<file path="src/rtl/hazard_scoreboard.sv">
// hazard_scoreboard: RAW hazard interlock tracking in-flight register writes between ID and WB
//   params : DEPTH (in-flight stages, sb[0]=EX .. sb[DEPTH-1]=WB), REG_AW (reg address width),
//            KILL (youngest in-flight entries dropped on flush)
//   inputs : clk, rst (sync, active high), id_valid, id_rs/id_rt + *_used, id_wr_en, id_wr_addr,
//            id_is_load, hold (freeze), flush (redirect)
//   outputs: stall (combinational), pending (any entry valid), stall_cycles (saturating count)
//   macro  : HAZARD_FWD_EN -- only a load sitting in sb[0] interlocks; all else is forwarded
module hazard_scoreboard #(
  parameter int DEPTH  = 3,
  parameter int REG_AW = 5,
  parameter int KILL   = 1
) (
  input  logic              clk,
  input  logic              rst,
  input  logic              id_valid,
  input  logic [REG_AW-1:0] id_rs,
  input  logic [REG_AW-1:0] id_rt,
  input  logic              id_rs_used,
  input  logic              id_rt_used,
  input  logic              id_wr_en,
  input  logic [REG_AW-1:0] id_wr_addr,
  input  logic              id_is_load,
  input  logic              hold,
  input  logic              flush,
  output logic              stall,
  output logic              pending,
  output logic [15:0]       stall_cycles
);
  logic [DEPTH-1:0]  r_valid, r_load, w_hit, w_elig;
  logic [REG_AW-1:0] r_addr [DEPTH];
  logic [15:0]       r_cnt;
  logic              w_ins, w_unused;
`ifdef HAZARD_FWD_EN
  assign w_elig = DEPTH'(r_load[0]);
`else
  assign w_elig = '1;
`endif
  assign w_unused = ^r_load;
  always_comb begin
    w_hit = '0;
    for (int i = 0; i < DEPTH; i++)
      w_hit[i] = r_valid[i] && w_elig[i] &&
                 ((id_rs_used && id_rs != '0 && r_addr[i] == id_rs) ||
                  (id_rt_used && id_rt != '0 && r_addr[i] == id_rt));
  end
  assign stall        = id_valid && !flush && |w_hit;
  assign w_ins        = id_valid && id_wr_en && id_wr_addr != '0 && !stall && !flush;
  assign pending      = |r_valid;
  assign stall_cycles = r_cnt;
  // flush drops the KILL youngest in-flight entries as they move one stage on
  always_ff @(posedge clk) begin
    if (rst) begin
      r_valid <= '0;
      r_cnt   <= '0;
    end else if (!hold) begin
      r_valid[0] <= w_ins;
      r_addr[0]  <= id_wr_addr;
      r_load[0]  <= id_is_load;
      for (int i = 1; i < DEPTH; i++) begin
        r_valid[i] <= r_valid[i-1] && !(flush && i <= KILL);
        r_addr[i]  <= r_addr[i-1];
        r_load[i]  <= r_load[i-1];
      end
      if (stall && r_cnt != 16'hFFFF) r_cnt <= r_cnt + 16'd1;
    end
  end
endmodule

</file>
<file path="config.mk">
export PLATFORM = ihp-sg13g2
export DESIGN_NAME = hazard_scoreboard
export DESIGN_NICKNAME = d
export VERILOG_FILES = /design/src/rtl/hazard_scoreboard.sv
export SDC_FILE = /design/constraint.sdc
export NUM_CORES = 1
export LEC_CHECK = 0
export BUFFER_PORTS_ARGS = -buffer_cell sg13g2_buf_2
export CAP_MARGIN = 15
export CORE_MARGIN = 24
export CORE_UTILIZATION = 62
export CTS_BUF_LIST = sg13g2_buf_4 sg13g2_buf_8
export DETAILED_ROUTE_END_ITERATION = 8
export GPL_TIMING_DRIVEN = 0
export PLACE_DENSITY = 0.88
export SLEW_MARGIN = 25
export SYNTH_ARGS = -nofsm -noshare
export SYNTH_HDL_FRONTEND = slang
export SYNTH_SLANG_ARGS = --single-unit
</file>
<file path="constraint.sdc">
create_clock -name clk -period 2.6 [get_ports clk]
set_clock_uncertainty 0.05 [all_clocks]
set_input_delay 0.39 -clock clk [delete_from_list [all_inputs] [get_ports clk]]
set_output_delay 0.39 -clock clk [all_outputs]
set_load 0.02 [all_outputs]
</file>
==> reports/results.tsv, run 1 <==
stage	metric	value	unit
cts	# resized after CTS	0	
finish	area grow syn2layout	21.5	%
power_and_ir_drop	Leak Pwr	0.0900	µW
finish	Multi-input gate area	1940	µm²
yosys	Mean Syn Cell Area	17.3	µm²
cts	CTS root buf	buf_4	
global_route	total grt overflow	0	
cts	worst skew pair latency	0.22	ns
yosys	Synth Register Bits	34	
timing	final hold violations	0	
power_and_ir_drop	VDD IR-drop max	0.00240	V
power_and_ir_drop	Tot Pwr	1220	µW
place	Port Buffer Count	38	
drt	via count	1762	
floorplanning	n_taps	0	
timing	max-fanout violation count	0	
floorplanning	Die X	126	µm
floorplanning	Die H	126	µm
timing	Fin Setup TNS	0	ns
global_route	first-pass GRT wire length	11400	µm
finish	Final Cell Area	4560	µm²
drt	DR WL/cell	22.7	µm
worst_setup_path	Worst Setup Start Kind	input pin	
global_route	largest net degree at the start of global routing	9	
floorplanning	IO Count	42	
yosys	post-synth top area share	0.444	
worst_setup_path	worst endpoint required time	2.16	ns
worst_setup_path	kind of critical path	in2out	
finish	fillers	231	
worst_setup_path	Reg2Reg Setup Slack	0.87	ns
timing	Max Clk Rate	490	MHz
global_route	vias in the first global route	1840	
floorplanning	Core ar.	5580	µm²
yosys	top_reg_cell synth	dfrbpq_1	
global_route	initial antenna violation count	0	
finish	most common cell after layout, fill and taps aside	buf_2	
finish	Diodes inserted	0	
yosys	post-synth cell types	27	
yosys	Synth Cell Area	3750	µm²
yosys	post-synthesis sequential area ratio	0.444	
worst_setup_path	worst reg2reg endpoint	stall_cycles[12]$_SDFFE_PP0P_	
cts	CTS Sinks	34	
drt	Final ANT Viol Nets	0	
finish	storage element area	1670	µm²
worst_hold_path	Hold Crit Class	reg2reg	
timing	Worst-Margin Slew	0.320	ns
drt	Post-route DRC	0	
timing	unrepaired setup endpoints after global routing	no	
worst_setup_path	Reg2Reg Depth	9	
timing	# setup viols final	0	
drt	Post-Route WL	7050	µm
floorplanning	full die area	15800	µm²
worst_setup_path	critical path fanouts, max	8	
place	dpl ws	0.591	ns
cts	CTS clk-pin slew, worst paths	0.04	ns
floorplanning	Initial Util	0.672	
worst_setup_path	Worst Setup EP	stall	
finish	Layout Nets	331	
worst_setup_path	crit path from	id_rt[3]	
finish	commonest cells after routing, fill and taps aside	buf_2, dfrbpq_1, tiehi	
cts	hold-fix buffers at CTS	0	
drt	DR iter-0 viols	102	
drt	Via-to-Cell Ratio	5.67	
place	RD Place Congestion	0.536	
cts	htree depth	3	
place	placed instance area	4390	µm²
power_and_ir_drop	PD cells	269	nW/µm²
timing	worst hold margin	0.290	ns
timing	fin crit period	2.04	ns
worst_setup_path	Critical Path AT	1.60	ns
place	estimated wirelength of the detail-placed design	5690	µm
worst_setup_path	launch point of the worst reg-to-reg path	r_addr[0][13]$_DFFE_PP_	
cts	setup bufs post-CTS	0	
floorplanning	standard-cell row count	19	
worst_setup_path	CP endpoint kind	output port	
yosys	Cells after Synth	217	
timing	Slew Limit Fails	0	
yosys	Yosys top cell by area	dfrbpq_1	
timing	Setup WS post-layout	0.560	ns
job	Max-Cap Viols	0	
timing	Tcrit/Tclk final	0.785	
drt	router iterations before antenna repair	4	
cts	maximum root-to-sink buffer count	2	
finish	share of cells above drive strength 1	0.167	
outcome	status	finished clean	
worst_hold_path	HP Start	r_valid[2]$_SDFFE_PP0N_	
timing	relative slew slack	0.872	
cts	CTS tree	built	
global_route	gr usage total	0.0641	
cts	total CTS buffers	9	
yosys	synth warn	2	
yosys	largest cells by area after synthesis	dfrbpq_1, mux2_1, xor2_1, nor4_1, nor2_1	
## synth_stat cells (6+ instances only)
cell,instances
nor2b_1,9
nor2_1,21
xnor2_1,6
mux2_1,27
xor2_1,24
nor4_1,20
inv_1,10
nand2_1,7
buf_1,8
dfrbpq_1,34
nand3_1,9
## layout make-up
type                            instances  area share
Inverter                               10      0.0119
Clock buffer                            9      0.0287
Tie cell                               34      0.0542
Sequential cell                        34       0.366
Timing Repair Buffer                   46      0.0884
Clock inverter                          6     0.00717
Buffer                                 10      0.0191
Multi-Input combinational cell        162       0.425
## worst min path at each step
stage	end	cells past startpoint
after floorplan	r_valid[2]$_SDFFE_PP0N_	2
after global placement	r_valid[2]$_SDFFE_PP0N_	2
after detailed placement	stall_cycles[13]$_SDFFE_PP0P_	2
after CTS	r_valid[2]$_SDFFE_PP0N_	2
after global routing	r_valid[0]$_SDFFE_PP0N_	3
final	r_valid[2]$_SDFFE_PP0N_	2
## routing by layer
metal	wire length [µm]	up-vias	global-route usage
Metal1	-	938	-
Metal3	3330	33	0.111
Metal4	126	0	0.00206
Metal2	3600	791	0.147
Metal5	0	-	0
## power breakdown
| part | internal (µW) | switching (µW) |
|---|---|---|
| combinational | 86.0 | 63.2 |
| sequential | 775 | 42.2 |
| clock | 133 | 125 |
## kinds of logic after synthesis
kind of cell,share of synthesized area
DFF,0.444
xor gates and xnor gates,0.116
muxes,0.131
buffers and inverters,0.0377
AOI/OAI and AO/OA,0.0353
other,0.00194
and+or+nand+nor,0.234
## worst max-delay path, cell delays in order
cell     delay, ns
buf_2         0.09
xor2_1        0.12
nor4_1        0.26
nand3_1       0.13
nand3_1       0.08
a21oi_2       0.09
buf_4         0.09
buf_1         0.14
nor2_1        0.08
buf_2         0.12
## registers in the layout (all words and copies together), names as in the netlist
signal and count:
stall_cycles 16, r_addr 15, r_valid 3
## metrics by stage
step	util	std cells
floorplan	-	250
global placement	0.776	288
detailed placement	0.787	296
CTS	0.816	311
global route	0.816	311
finish	0.816	311
(Power assumes the default switching activity.)
==> run 2, diff against run 1 <==
- CORE_UTILIZATION: 62 -> 58
- PLACE_DENSITY: 0.88 -> 0.83
- clock period: 2.6 -> 2 ns (I/O delays scaled with it)
==> run 2 against run 1 <==
  * Die area rose by 4.2%
  * Critical path depth shrank 1
  * Power rose by 30%
  * Final cell count unchanged
  * Sequential cell count stayed put
  * Critical path type is now reg2out
  * Critical endpoint unchanged
==> reports/results.tsv, run 2 (synthesis results as in run 1) <==
stage	metric	value	unit
outcome	status	finished clean	
worst_setup_path	worst reg2reg endpoint	stall_cycles[3]$_SDFFE_PP0P_	
worst_setup_path	Worst path max stage delay	0.22	ns
power_and_ir_drop	VDD IR-drop max	0.00422	V
drt	Via-to-Cell Ratio	5.66	
timing	Setup WS post-layout	0.160	ns
drt	Post-route DRC	0	
timing	unrepaired setup endpoints after global routing	no	
timing	relative slew slack	0.854	
drt	router iterations before antenna repair	4	
drt	via count	1760	
floorplanning	Initial Util	0.619	
global_route	total grt overflow	0	
job	Max-Cap Viols	0	
cts	worst skew pair latency	0.22	ns
global_route	vias in the first global route	1848	
worst_setup_path	kind of critical path	reg2out	
finish	Layout Nets	331	
floorplanning	Die X	128	µm
timing	Fin Setup TNS	0	ns
cts	total CTS buffers	9	
cts	# resized after CTS	0	
finish	area grow syn2layout	21.5	%
timing	Slew Limit Fails	0	
cts	hold-fix buffers at CTS	0	
worst_hold_path	Hold Path End	r_valid[0]$_SDFFE_PP0N_	
worst_setup_path	crit-path cells	xor2_1 > nor4_1 > nand3_1 > a21oi_1 > a21oi_2 > buf_4 > buf_1 > nor2_1 > buf_2	
power_and_ir_drop	power share of the clock group	0.211	
cts	htree depth	3	
worst_setup_path	Reg2Reg Depth	9	
cts	CTS Sinks	34	
floorplanning	Die H	128	µm
timing	max-fanout violation count	0	
finish	final core utilization	0.752	
cts	maximum root-to-sink buffer count	2	
finish	share of cells above drive strength 1	0.167	
worst_hold_path	HP Start	id_wr_en	
power_and_ir_drop	combinational power share	0.121	
timing	Max Clk Rate	544	MHz
finish	commonest cells after routing, fill and taps aside	buf_2, dfrbpq_1, tiehi	
floorplanning	standard-cell row count	20	
floorplanning	IO Count	42	
place	RD Place Congestion	0.493	
finish	max reg flops	16	
drt	DR iter-0 viols	100	
worst_setup_path	Worst Setup Start Kind	register	
global_route	initial antenna violation count	0	
global_route	largest net degree at the start of global routing	9	
drt	Post-Route WL	7180	µm
power_and_ir_drop	Tot Pwr	1590	µW
timing	final hold violations	0	
worst_setup_path	Worst path slowest cell	dfrbpq_1	
floorplanning	Core ar.	6060	µm²
global_route	first-pass GRT wire length	11400	µm
power_and_ir_drop	Internal Power	1290	µW
finish	fillers	288	
worst_setup_path	worst endpoint required time	1.65	ns
finish	most common cell after layout, fill and taps aside	buf_2	
finish	storage element area	1670	µm²
worst_setup_path	worst path bufs/invs	3	
floorplanning	full die area	16500	µm²
timing	fin crit period	1.84	ns
worst_hold_path	Hold Crit Class	in2reg	
power_and_ir_drop	PD cells	350	nW/µm²
timing	Tcrit/Tclk final	0.920	
cts	CTS clk-pin slew, worst paths	0.04	ns
finish	Diodes inserted	0	
cts	CTS tree	built	
global_route	gr usage total	0.0640	
cts	setup bufs post-CTS	0	
floorplanning	n_taps	0	
power_and_ir_drop	net switching power	299	µW
drt	DR WL/cell	23.1	µm
place	Port Buffer Count	38	
worst_hold_path	cell depth of the worst hold path	3	
power_and_ir_drop	Leak Pwr	0.115	µW
power_and_ir_drop	fraction of power spent switching nets	0.188	
worst_setup_path	Reg2Reg Setup Slack	0.34	ns
worst_setup_path	critical path fanouts, max	8	
place	dpl ws	0.199	ns
worst_setup_path	CP endpoint kind	output port	
power_and_ir_drop	Seq pwr share	0.668	
finish	Multi-input gate area	1940	µm²
timing	# setup viols final	0	
cts	CTS root buf	buf_4	
worst_setup_path	Critical Path AT	1.49	ns
timing	worst hold margin	0.209	ns
worst_setup_path	launch point of the worst reg-to-reg path	r_addr[0][1]$_DFFE_PP_	
worst_setup_path	delay-heaviest family, CP	simple AND/OR/NAND/NOR gates	
drt	Final ANT Viol Nets	0	
timing	Worst-Margin Slew	0.365	ns
place	estimated wirelength of the detail-placed design	5760	µm
## run 2: worst max-delay path by stage
stage	start	to	slack, ns	cells after the start
after floorplan	id_rs[3]	stall_cycles[11]$_SDFFE_PP0P_	0.60	8
after global placement	id_rs[0]	stall_cycles[5]$_SDFFE_PP0P_	0.33	9
after detailed placement	id_rs[0]	stall_cycles[3]$_SDFFE_PP0P_	0.20	10
after CTS	r_addr[0][1]$_DFFE_PP_	stall	0.16	9
after global routing	r_addr[0][13]$_DFFE_PP_	stall	0.03	9
final	r_addr[0][1]$_DFFE_PP_	stall	0.16	9
## run 2: routing by layer
| metal | wire length [µm] | track usage |
|---|---|---|
| Metal5 | 16 | 0 |
| Metal4 | 289 | 0.000860 |
| Metal3 | 3200 | 0.101 |
| Metal2 | 3670 | 0.161 |
## run 2: power by group through the flow
stage                     logic [µW]  clock network, µW  registers [µW]
after floorplan                  144                  0            1060
after global placement           180                  0            1070
after CTS                        190                346            1060
after global routing             212                378            1070
final                            193                336            1060
after detailed placement         190                  0            1080
## run 2: worst reg2reg max path, stage by stage, from the launching register on
cell and delay, ns:
dfrbpq_1 0.22, xor2_1 0.12, nor4_1 0.20, nand3_1 0.12, a21oi_1 0.10, a21oi_2 0.06, buf_4 0.09, buf_1 0.15
nor4_1 0.24, mux2_1 0.21
## run 2: area by class of cell
type,count,area share
flip-flops and latches,34,0.366
multi-input cells,162,0.425
tie cells,34,0.0542
plain buffers,10,0.0191
inverters,10,0.0119
clock buffers,9,0.0287
repair buffers,46,0.0884
clock inverters,6,0.00717
## run 2: metrics by stage
stage | cell area (µm²) | std cells
floorplan | 3990 | 250
global placement | 4330 | 288
detailed placement | 4390 | 296
CTS | 4560 | 311
global route | 4560 | 311
finish | 4560 | 311
==> run 3, diff against run 2 <==
- PLACE_DENSITY: 0.83 -> default
- PLACE_DENSITY_LB_ADDON: default -> 0.15
==> run 3 against run 2 <==
  * Die area stayed put
  * Power barely moved
  * Core utilization up 0.18 points
  * Largest cell class unchanged
  * Largest power group unchanged
  * Highest routed layer is now Metal4
==> reports/results.tsv, run 3 (synthesis results as in run 1) <==
stage	metric	value	unit
cts	maximum root-to-sink buffer count	2	
floorplanning	Die H	128	µm
finish	Diodes inserted	0	
cts	CTS tree	built	
worst_setup_path	critical path fanouts, max	8	
drt	routed length on Metal3	3180	µm
power_and_ir_drop	Tot Pwr	1590	µW
worst_setup_path	Worst path slowest cell	dfrbpq_1	
drt	router iterations before antenna repair	4	
drt	Post-Route WL	7170	µm
floorplanning	Core ar.	6060	µm²
finish	most common cell after layout, fill and taps aside	buf_2	
timing	fin crit period	1.85	ns
cts	CTS Sinks	34	
timing	unrepaired setup endpoints after global routing	no	
timing	final hold violations	0	
floorplanning	standard-cell row count	20	
timing	Tcrit/Tclk final	0.925	
drt	via count	1722	
global_route	first-pass GRT wire length	11300	µm
power_and_ir_drop	PD cells	348	nW/µm²
power_and_ir_drop	net switching power	297	µW
finish	share of cells above drive strength 1	0.170	
drt	Via-to-Cell Ratio	5.54	
timing	Slew Limit Fails	0	
floorplanning	Die X	128	µm
place	Port Buffer Count	38	
floorplanning	Initial Util	0.619	
power_and_ir_drop	Seq pwr share	0.668	
power_and_ir_drop	power share of the clock group	0.210	
power_and_ir_drop	fraction of power spent switching nets	0.187	
power_and_ir_drop	VDD IR-drop max	0.00433	V
global_route	total grt overflow	0	
worst_setup_path	launch point of the worst reg-to-reg path	r_addr[0][0]$_DFFE_PP_	
floorplanning	n_taps	0	
worst_setup_path	Reg2Reg Setup Slack	0.33	ns
finish	commonest cells after routing, fill and taps aside	buf_2, dfrbpq_1, tiehi	
timing	Fin Setup TNS	0	ns
outcome	status	finished clean	
global_route	gr usage total	0.0626	
drt	Final ANT Viol Nets	0	
cts	worst skew pair latency	0.22	ns
place	estimated wirelength of the detail-placed design	5820	µm
worst_setup_path	Reg2Reg Depth	9	
worst_setup_path	Worst path max stage delay	0.23	ns
drt	WL Metal2	3780	µm
power_and_ir_drop	combinational power share	0.121	
worst_setup_path	worst reg2reg endpoint	stall_cycles[2]$_SDFFE_PP0P_	
drt	DR WL/cell	23.1	µm
timing	Max Clk Rate	541	MHz
power_and_ir_drop	Internal Power	1290	µW
job	Max-Cap Viols	0	
worst_hold_path	cell depth of the worst hold path	3	
finish	Layout Nets	331	
timing	# setup viols final	0	
finish	final core utilization	0.754	
cts	CTS clk-pin slew, worst paths	0.04	ns
worst_setup_path	Worst Setup Start Kind	register	
worst_setup_path	CP endpoint kind	output port	
power_and_ir_drop	Leak Pwr	0.113	µW
floorplanning	full die area	16500	µm²
timing	max-fanout violation count	0	
place	RD Place Congestion	0.493	
drt	DR iter-0 viols	78	
global_route	initial antenna violation count	0	
worst_hold_path	Hold Crit Class	in2reg	
finish	Final Cell Area	4570	µm²
worst_setup_path	Critical Path AT	1.50	ns
worst_setup_path	worst endpoint required time	1.65	ns
floorplanning	IO Count	42	
worst_hold_path	HP Start	id_wr_en	
worst_setup_path	crit-path cells	xor2_1 > nor4_1 > nand3_1 > a21oi_1 > a21oi_2 > buf_4 > buf_1 > nor2_1 > buf_2	
finish	area grow syn2layout	21.8	%
cts	CTS root buf	buf_4	
worst_setup_path	kind of critical path	reg2out	
global_route	largest net degree at the start of global routing	9	
cts	total CTS buffers	9	
worst_hold_path	Hold Path End	r_valid[0]$_SDFFE_PP0N_	
timing	relative slew slack	0.862	
timing	Worst-Margin Slew	0.346	ns
worst_setup_path	delay-heaviest family, CP	simple AND/OR/NAND/NOR gates	
cts	hold-fix buffers at CTS	0	
drt	Post-route DRC	0	
worst_setup_path	worst path bufs/invs	3	
global_route	vias in the first global route	1810	
cts	htree depth	3	
drt	length of routed Metal4 wiring	210	µm
finish	max reg flops	16	
place	placed instance area	4390	µm²
-- run 3: cell count changes in the layout (fill, tap and decap cells not counted) --
cell / change
nor4_1: -1
nor4_2: +1
-- run 3: power by group through the flow --
stage                     registers, µW  clock network, µW  logic, µW
after global routing               1070                376        214
after floorplan                    1060                  0        144
after global placement             1070                  0        180
after detailed placement           1080                  0        187
after CTS                          1060                347        188
final                              1060                335        193
-- run 3: worst max path at each step --
stage / start / end / slack, ns / cells past startpoint
after floorplan: id_rs[3] / stall_cycles[11]$_SDFFE_PP0P_ / 0.60 / 8
after global placement: id_rs[0] / stall_cycles[5]$_SDFFE_PP0P_ / 0.32 / 9
after detailed placement: id_rs[0] / stall_cycles[5]$_SDFFE_PP0P_ / 0.19 / 10
after CTS: r_addr[0][0]$_DFFE_PP_ / stall / 0.14 / 9
after global routing: r_addr[0][13]$_DFFE_PP_ / stall / 0.007 / 9
final: r_addr[0][0]$_DFFE_PP_ / stall / 0.15 / 9
-- run 3: final cells by class --
class | count | area [µm²]
Multi-Input combinational cell | 162 | 1950
Clock inverter | 6 | 32.7
Timing Repair Buffer | 46 | 403
Sequential cell | 34 | 1670
Clock buffer | 9 | 131
Fill cell | 290 | 1490
Inverter | 10 | 54.4
Buffer | 10 | 87.1
Tie cell | 34 | 247
-- run 3: per-stage QoR --
stage	hold slack (ns)	setup slack (ns)	cells
after detailed placement	0.287	0.194	296
final	0.204	0.151	311
after global routing	0.200	0.00652	311
after global placement	0.271	0.325	288
after floorplan	0.241	0.595	250
after CTS	0.194	0.144	311
-- run 3: worst register-to-register path: cells and delay by family, from the launching register on --
family	cells	stage delay [ns]
xor+xnor	1	0.12
mux	1	0.20
compound gates	2	0.16
flops	1	0.23
buf+inv	2	0.24
simple gates	3	0.56
-- run 3: metal layers --
metal / vias to the layer above / part of all wire / global-route usage
Metal4: 0 / 0.029 / 0.00143
Metal3: 40 / 0.44 / 0.0987
Metal1: 940 / - / -
Metal2: 742 / 0.53 / 0.157
Metal5: - / 0 / 0
-- run 3: repair_timing --
item | CTS | global route
setup buffers | 0 | 0
resized for setup | 0 | 1
setup endpoints to repair | 0 | 1
